$ cat src/rtl/slave_daq_multi_ctrl.sv
// Slave-mode DAQ controller for NUM_ASIC daisy-chained MICROROC ASICs: trigger-driven acquisition/readout
// with power pulsing and a run trailer. Define SLAVE_DAQ_TIMEOUT_EN to enable the readout watchdog.
module slave_daq_multi_ctrl #(
    parameter int          NUM_ASIC      = 4,
    parameter int          TRIG_CNT_W    = 32,
    parameter int          T_PWR_RESET   = 8,
    parameter int          T_RESET_START = 40,
    parameter int          T_SRO         = 16,
    parameter logic [15:0] TAIL_WORD     = 16'hFF45,
    parameter int          READ_TIMEOUT  = 65535
) (
    input  logic                Clk,
    input  logic                reset_n,
    input  logic                ModuleStart,
    input  logic                AcqStart,
    input  logic                EndReadout,
    input  logic [NUM_ASIC-1:0] ChipSatB,
    input  logic [15:0]         AcquisitionTime,
    input  logic [15:0]         EndHoldTime,
    output logic                RESET_B,
    output logic                START_ACQ,
    output logic                ForceExternalRaz,
    output logic                StartReadout,
    output logic                PWR_ON_A,
    output logic                PWR_ON_D,
    output logic                PWR_ON_DAC,
    output logic                PWR_ON_ADC,
    output logic                OnceEnd,
    output logic                AllDone,
    output logic                TimeoutFlag,
    input  logic [15:0]         MicrorocData,
    input  logic                MicrorocData_en,
    output logic [15:0]         SlaveDaqData,
    output logic                SlaveDaqData_en,
    input  logic                DataTransmitDone
);

    typedef enum logic [3:0] {
        IDLE, CHIP_RESET, POWER_ON, RELEASE, WAIT_START, ACQUIRE, WAIT_READ,
        START_READOUT, WAIT_READ_DONE, ONCE_END, OUT_TAIL, OUT_COUNT, ALL_DONE
    } state_t;

    localparam int          NW        = TRIG_CNT_W / 16;
    localparam logic [1:0]  NW_C      = 2'(NW);
    localparam logic [31:0] T_PWR_C   = 32'(T_PWR_RESET);
    localparam logic [31:0] T_RST_C   = 32'(T_RESET_START);
    localparam logic [31:0] T_SRO_C   = 32'(T_SRO);

    state_t                  state_q, state_d;
    logic [31:0]             cnt_q, cnt_d;
    logic [1:0]              wi_q, wi_d;
    logic [TRIG_CNT_W-1:0]   trig_cnt_q, trig_cnt_d;
    logic [15:0]             acq_cnt_q, acq_cnt_d;
    logic [15:0]             dout_q, dout_d;
    logic                    dout_en_q, dout_en_d;

    logic                    acq_s1_q, acq_s2_q, acq_s3_q;
    logic                    er_s1_q, er_s2_q;
    logic [NUM_ASIC-1:0]     sat_s1_q, sat_s2_q;
    logic                    sat_prev_q;

    logic                    trig, sat_all, full, read_ok, cnt_en;
    logic [TRIG_CNT_W-1:0]   trig_sh;

`ifdef SLAVE_DAQ_TIMEOUT_EN
    localparam logic [31:0]  RD_TO_C = 32'(READ_TIMEOUT);
    logic [31:0]             wd_q, wd_d;
    logic                    timeout_q, timeout_d;
`endif

    assign sat_all = &sat_s2_q;
    assign trig    = acq_s2_q & ~acq_s3_q;
    assign full    = ~sat_all & sat_prev_q;
    assign read_ok = sat_all & ~sat_prev_q;

    always_comb begin
        state_d    = state_q;
        cnt_d      = cnt_q + 32'd1;
        wi_d       = wi_q;
        trig_cnt_d = trig_cnt_q;
        acq_cnt_d  = acq_cnt_q;
        dout_d     = MicrorocData;
        dout_en_d  = MicrorocData_en;
        trig_sh    = '0;
`ifdef SLAVE_DAQ_TIMEOUT_EN
        wd_d       = wd_q;
        timeout_d  = timeout_q;
`endif
        case (state_q)
            IDLE: begin
                trig_cnt_d = '0;
                acq_cnt_d  = '0;
                if (ModuleStart) state_d = CHIP_RESET;
            end
            CHIP_RESET:     state_d = POWER_ON;
            POWER_ON:       if (cnt_q >= T_PWR_C) state_d = RELEASE;
            RELEASE:        if (cnt_q >= T_RST_C) state_d = WAIT_START;
            // A falling ModuleStart wins over a trigger seen in the same cycle
            WAIT_START: begin
                if (!ModuleStart) state_d = OUT_TAIL;
                else if (trig)    state_d = ACQUIRE;
            end
            ACQUIRE:        if (cnt_q >= {16'd0, AcquisitionTime} || full) state_d = WAIT_READ;
            WAIT_READ:      if (read_ok) state_d = START_READOUT;
            START_READOUT:  if (cnt_q >= T_SRO_C) state_d = WAIT_READ_DONE;
            WAIT_READ_DONE: begin
                if (er_s2_q) begin
                    state_d   = ONCE_END;
                    acq_cnt_d = (acq_cnt_q == 16'hFFFF) ? acq_cnt_q : acq_cnt_q + 16'd1;
                end
            end
            ONCE_END:       if (cnt_q >= {16'd0, EndHoldTime}) state_d = WAIT_START;
            OUT_TAIL: begin
                state_d   = OUT_COUNT;
                wi_d      = '0;
                dout_d    = TAIL_WORD;
                dout_en_d = 1'b1;
            end
            // Trigger count MSW first, then the completed-readout count
            OUT_COUNT: begin
                wi_d      = wi_q + 2'd1;
                dout_en_d = 1'b1;
                if (wi_q == NW_C) begin
                    dout_d  = acq_cnt_q;
                    state_d = ALL_DONE;
                end else begin
                    trig_sh = trig_cnt_q >> (16 * (NW - 1 - int'(wi_q)));
                    dout_d  = trig_sh[15:0];
                end
            end
            ALL_DONE:       if (DataTransmitDone) state_d = IDLE;
            default:        state_d = IDLE;
        endcase

`ifdef SLAVE_DAQ_TIMEOUT_EN
        if (state_q == IDLE) timeout_d = 1'b0;
        if (state_q == ACQUIRE) begin
            wd_d = '0;
        end else if (state_q == WAIT_READ || state_q == WAIT_READ_DONE) begin
            wd_d = wd_q + 32'd1;
            if (state_d == state_q && wd_q + 32'd1 >= RD_TO_C) begin
                state_d   = ONCE_END;
                timeout_d = 1'b1;
            end
        end
`endif

        if (state_d != state_q) cnt_d = '0;

        cnt_en = (state_q >= WAIT_START) && (state_q <= ONCE_END) &&
                 !(state_q == WAIT_START && !ModuleStart);
        if (trig && cnt_en) trig_cnt_d = trig_cnt_q + 1'b1;
    end

    always_ff @(posedge Clk or negedge reset_n) begin
        if (!reset_n) begin
            state_q    <= IDLE;
            cnt_q      <= '0;
            wi_q       <= '0;
            trig_cnt_q <= '0;
            acq_cnt_q  <= '0;
            dout_q     <= '0;
            dout_en_q  <= 1'b0;
            acq_s1_q   <= 1'b0;
            acq_s2_q   <= 1'b0;
            acq_s3_q   <= 1'b0;
            er_s1_q    <= 1'b0;
            er_s2_q    <= 1'b0;
            sat_s1_q   <= '1;
            sat_s2_q   <= '1;
            sat_prev_q <= 1'b1;
        end else begin
            state_q    <= state_d;
            cnt_q      <= cnt_d;
            wi_q       <= wi_d;
            trig_cnt_q <= trig_cnt_d;
            acq_cnt_q  <= acq_cnt_d;
            dout_q     <= dout_d;
            dout_en_q  <= dout_en_d;
            acq_s1_q   <= AcqStart;
            acq_s2_q   <= acq_s1_q;
            acq_s3_q   <= acq_s2_q;
            er_s1_q    <= EndReadout;
            er_s2_q    <= er_s1_q;
            sat_s1_q   <= ChipSatB;
            sat_s2_q   <= sat_s1_q;
            sat_prev_q <= sat_all;
        end
    end

`ifdef SLAVE_DAQ_TIMEOUT_EN
    always_ff @(posedge Clk or negedge reset_n) begin
        if (!reset_n) begin
            wd_q      <= '0;
            timeout_q <= 1'b0;
        end else begin
            wd_q      <= wd_d;
            timeout_q <= timeout_d;
        end
    end
    assign TimeoutFlag = timeout_q;
`else
    assign TimeoutFlag = 1'b0;
`endif

    assign RESET_B          = !(state_q == CHIP_RESET || state_q == POWER_ON);
    assign START_ACQ        = (state_q == ACQUIRE);
    assign ForceExternalRaz = ~START_ACQ;
    assign StartReadout     = (state_q == START_READOUT);
    assign PWR_ON_A         = (state_q >= CHIP_RESET) && (state_q <= ONCE_END);
    assign PWR_ON_DAC       = PWR_ON_A;
    assign PWR_ON_D         = (state_q >= POWER_ON) && (state_q <= ONCE_END);
    assign PWR_ON_ADC       = 1'b0;
    assign OnceEnd          = (state_q == ONCE_END);
    assign AllDone          = (state_q == ALL_DONE);
    assign SlaveDaqData     = dout_q;
    assign SlaveDaqData_en  = dout_en_q;

endmodule

$ cat config.mk
export PLATFORM = asap7
export DESIGN_NAME = slave_daq_multi_ctrl
export DESIGN_NICKNAME = d
export VERILOG_FILES = /design/src/rtl/slave_daq_multi_ctrl.sv
export SDC_FILE = /design/constraint.sdc
export NUM_CORES = 1
export LEC_CHECK = 0
export ABC_AREA = 1
export BUFFER_PORTS_ARGS = -buffer_cell BUFx2_ASAP7_75t_R
export CORE_MARGIN = 0.75
export CORE_UTILIZATION = 49
export CORNER = WC
export CTS_CLUSTER_DIAMETER = 40
export CTS_CLUSTER_SIZE = 16
export DETAILED_ROUTE_END_ITERATION = 16
export GPL_ROUTABILITY_DRIVEN = 0
export PLACE_DENSITY = 0.7
export SLEW_MARGIN = 20
export SYNTH_ARGS = -nofsm -noshare
export SYNTH_HDL_FRONTEND = slang
export SYNTH_SLANG_ARGS = --single-unit
export TNS_END_PERCENT = 1
$ cat constraint.sdc
# times in ps, capacitances in fF
create_clock -name Clk -period 675 [get_ports Clk]
set_input_delay 135 -clock Clk [delete_from_list [all_inputs] [get_ports Clk]]
set_output_delay 135 -clock Clk [all_outputs]
set_load 1 [all_outputs]
==> impl_metrics.py <==
metrics = {
    "outcome": {
        "status": "finished clean",
    },
    "min_path": {
        "holdPathEnd": "sat_s1_q[3]",
        "hp-start": "ChipSatB[3]",
        "min_path_cells": 1,
        "hold_class": "in -> reg",
    },
    "route": {
        "wl_per_cell_um": 1.803,
        "firstDrtPassIters": 4,
        "postRouteWirelength_mm": 2.228,
        "ant_nets": 0,
        "num_vias": 8094,
        "drc": 0,
        "drtIter0Drc": 211,
        "post_drt_via_cell_ratio": 6.549,
    },
    "critical_path": {
        "crit_path_cell_trace": "INVx1, NAND2x1, NOR2x1, INVx1, BUFx2",
        "crit_arrival_ps": 500,
        "crit_path_end_kind": "primary output",
        "r2r_end": "acq_cnt_q[11]",
        "slowest_delay_ps": 130,
        "start_kind": "flop",
        "r2r.worst_path.cells": 11,
        "timing.rr.start": "acq_cnt_q[1]",
        "crit_fanout": 6,
        "slowest_stage": "DFFASRHQNx1",
        "crit_buf_inv": 3,
        "worstSetupPathType": "reg -> out",
        "critical_path_required_ps": 540,
        "path_common_cell": "INVx1",
        "cp_top_family": "buffers and inverters",
        "reg2reg_slack_ps": 56,
    },
    "clock_network": {
        "cts_buffers": 17,
        "clock_latency_ps": 125,
        "postCtsSetupRepairBufs": 0,
        "path_clk_slew_ps": 24,
        "htreeDepth": 4,
        "clkSinkCount": 117,
        "cts_root_buf": "BUFx4",
        "ctsHoldBuffers": 0,
        "cts_resized": 0,
        "clk_path_buf_depth": 2,
        "cts_tree": "done",
    },
    "timing": {
        "skew_ps": 9.210,
        "report.final.hold_viol_count": 0,
        "fin_setup_tns_ps": 0,
        "setup_viol_count_final": 0,
        "min_period_ps": 634.9,
        "finalCritPeriodShare_pct": 94.06,
        "worst_pin_slew_ps": 206.0,
        "timing.final.ws_setup_ps": 40.07,
        "maxSlewViolCount": 0,
        "fmax_mhz": 1575,
        "relSlewSlack_pct": 35.64,
        "rsz0062_at_grt": "false",
    },
    "global_routing": {
        "grt_max_degree": 67,
        "use_m2_pct": 21.99,
        "use_m4_pct": 2.408,
        "overflow": 0,
        "track_usage_pct": 9.544,
        "use_m3_pct": 20.16,
        "grt_pass1_vias": 7661,
        "grt_pass1_wl_mm": 3.690,
        "top_usage_layer": "M2",
    },
    "power": {
        "fin_total_pwr_mw": 0.4202,
        "cellLeakagePower_nw": 1491,
        "ir_drop_mv": 1.691,
        "power_density_mw_per_mm2": 3039,
    },
    "die": {
        "pin_count": 87,
        "die_area_um2": 294.0,
        "die_y_um": 17.15,
        "initial_core_util_pct": 49.94,
        "row_count": 57,
        "dieWidth_um": 17.15,
        "core_um2": 240.2,
    },
    "synth": {
        "syn_avg_cell_area_um2": 0.1311,
        "seq_area_frac_synth_pct": 36.98,
        "ys_ff_latch": 117,
        "synth.cell_area_um2": 120.0,
        "yosysUniqueCellTypes": 41,
        "ys_warn_count": 1,
        "syn_inst": 915,
    },
    "finish": {
        "final_nets": 1168,
        "final_cell_mix": "146 x INVx1, 135 x NOR2x1, 117 x DFFASRHQNx1, 117 x TIEHIx1, 98 x BUFx2",
        "fin_cells": 1236,
        "diodes": 0,
        "n_fill_cell": 1275,
        "mostFrequentLayoutCell": "INVx1",
        "syn_to_final_growth_pct": 15.28,
        "drive_gt1_share_pct": 23.35,
    },
    "placement": {
        "pre_cts_slack_ps": 59.68,
        "hpwlAfterDp_mm": 1.742,
        "io_buffers": 84,
        "dp.cells": 1203,
    },
    "flow_run": {
        "maxCapViolations": 0,
    },
}
-- area by class of cell --
type                    instances  area, µm²  area share (%)
well taps                     114      3.324           2.404
clock buffers                  18      3.572           2.583
tie cells                     119      5.205           3.764
clock inverters                14      2.245           1.624
multi-input cells             602      65.00           47.01
flip-flops and latches        117      44.35           32.08
inverters                     148      6.532           4.724
repair buffers                104      8.048           5.820
-- flip-flops by register name, indices dropped and copies added (netlist names), 2 cells and up --
register / count
SlaveDaqData: 16
acq_cnt_q: 16
cnt_q: 32
sat_s1_q: 4
sat_s2_q: 4
state_q: 4
trig_cnt_q: 32
wi_q: 2
-- synth_stat cells --
cell type | instances | area (µm²)
AND2x2 | 20 | 1.750
AND2x4 | 1 | 0.1458
AND3x1 | 35 | 3.062
AND4x1 | 10 | 1.021
AND5x1 | 2 | 0.2333
AO21x1 | 53 | 4.636
AO221x1 | 3 | 0.4374
AO22x1 | 7 | 0.9185
AO32x1 | 9 | 1.050
AOI21x1 | 23 | 2.683
AOI22x1 | 8 | 1.166
BUFx12f | 1 | 0.2624
BUFx2 | 31 | 2.260
BUFx3 | 10 | 0.8748
BUFx6f | 4 | 0.5832
DFFASRHQNx1 | 117 | 44.35
INVx1 | 146 | 6.386
INVx2 | 1 | 0.05832
INVx4 | 1 | 0.08748
MAJx2 | 12 | 1.575
NAND2x1 | 80 | 6.998
NAND2x2 | 2 | 0.2916
NAND3x1 | 24 | 3.849
NAND3x2 | 3 | 0.8748
NOR2x1 | 135 | 11.81
NOR2x2 | 7 | 1.021
NOR3x1 | 13 | 2.085
NOR3x2 | 1 | 0.2916
OA211x2 | 3 | 0.3499
OA21x2 | 20 | 2.041
OA22x2 | 9 | 1.312
OAI21x1 | 54 | 6.299
OAI22x1 | 1 | 0.1458
OR2x2 | 5 | 0.4374
OR3x1 | 15 | 1.312
OR4x1 | 5 | 0.5103
OR5x1 | 1 | 0.1166
TIEHIx1 | 1 | 0.04374
TIELOx1 | 1 | 0.04374
XNOR2x2 | 11 | 1.764
XOR2x2 | 30 | 4.811
-- worst max-delay path by stage --
stage,start,to,cells after the start,slack [ps]
finish,state_q[0],ForceExternalRaz,5,40
global placement,cnt_q[1],cnt_q[27],12,67
CTS,state_q[0],ForceExternalRaz,5,37
global route,cnt_q[1],cnt_q[27],12,16
floorplan,acq_cnt_q[0],acq_cnt_q[11],11,97
detailed placement,cnt_q[1],cnt_q[27],12,60
-- metal layers --
layer | up-vias | routed length [µm]
M3 | 382 | 1155
M7 | - | 0
M6 | 0 | 0
M1 | 3209 | -
M4 | 53 | 169
M2 | 4450 | 862
M5 | 0 | 41
-- cell families after synthesis --
kind of cell    after synthesis  synth area share [%]
compound gates              190                 17.54
xor+xnor                     41                 5.482
fa+ha+maj                    12                 1.313
buf+inv                     194                 8.764
flops                       117                 36.98
other cells                   2               0.07293
simple gates                359                 29.85
-- worst reg2reg max path, stage delays in order, from the launching register on --
cell	delay (ps)
DFFASRHQNx1	110
NOR2x1	56
NAND2x2	44
NOR3x1	42
NAND3x1	51
NOR3x1	47
NAND3x1	54
NOR3x1	45
AOI21x1	30
BUFx2	60
OAI21x1	28
OAI21x1	17
-- power breakdown --
part           leakage [nW]  internal, mW  switching, mW
clock network          97.6        0.0966         0.0794
registers               233         0.109        0.00665
logic                  1160        0.0426         0.0848
total                  1490         0.248          0.171
-- through the flow --
stage / util, % / cell area, µm² / hold WS [ps]
after detailed placement: 55.02 / 132.1 / 67.79
final: 57.57 / 138.3 / 10.14
after floorplan: - / 125.1 / 67.23
after global placement: 55.02 / 132.1 / 67.20
after global routing: 57.57 / 138.3 / 2.176
after CTS: 57.44 / 138.0 / 6.832
Power figures use the tool's default switching activity.
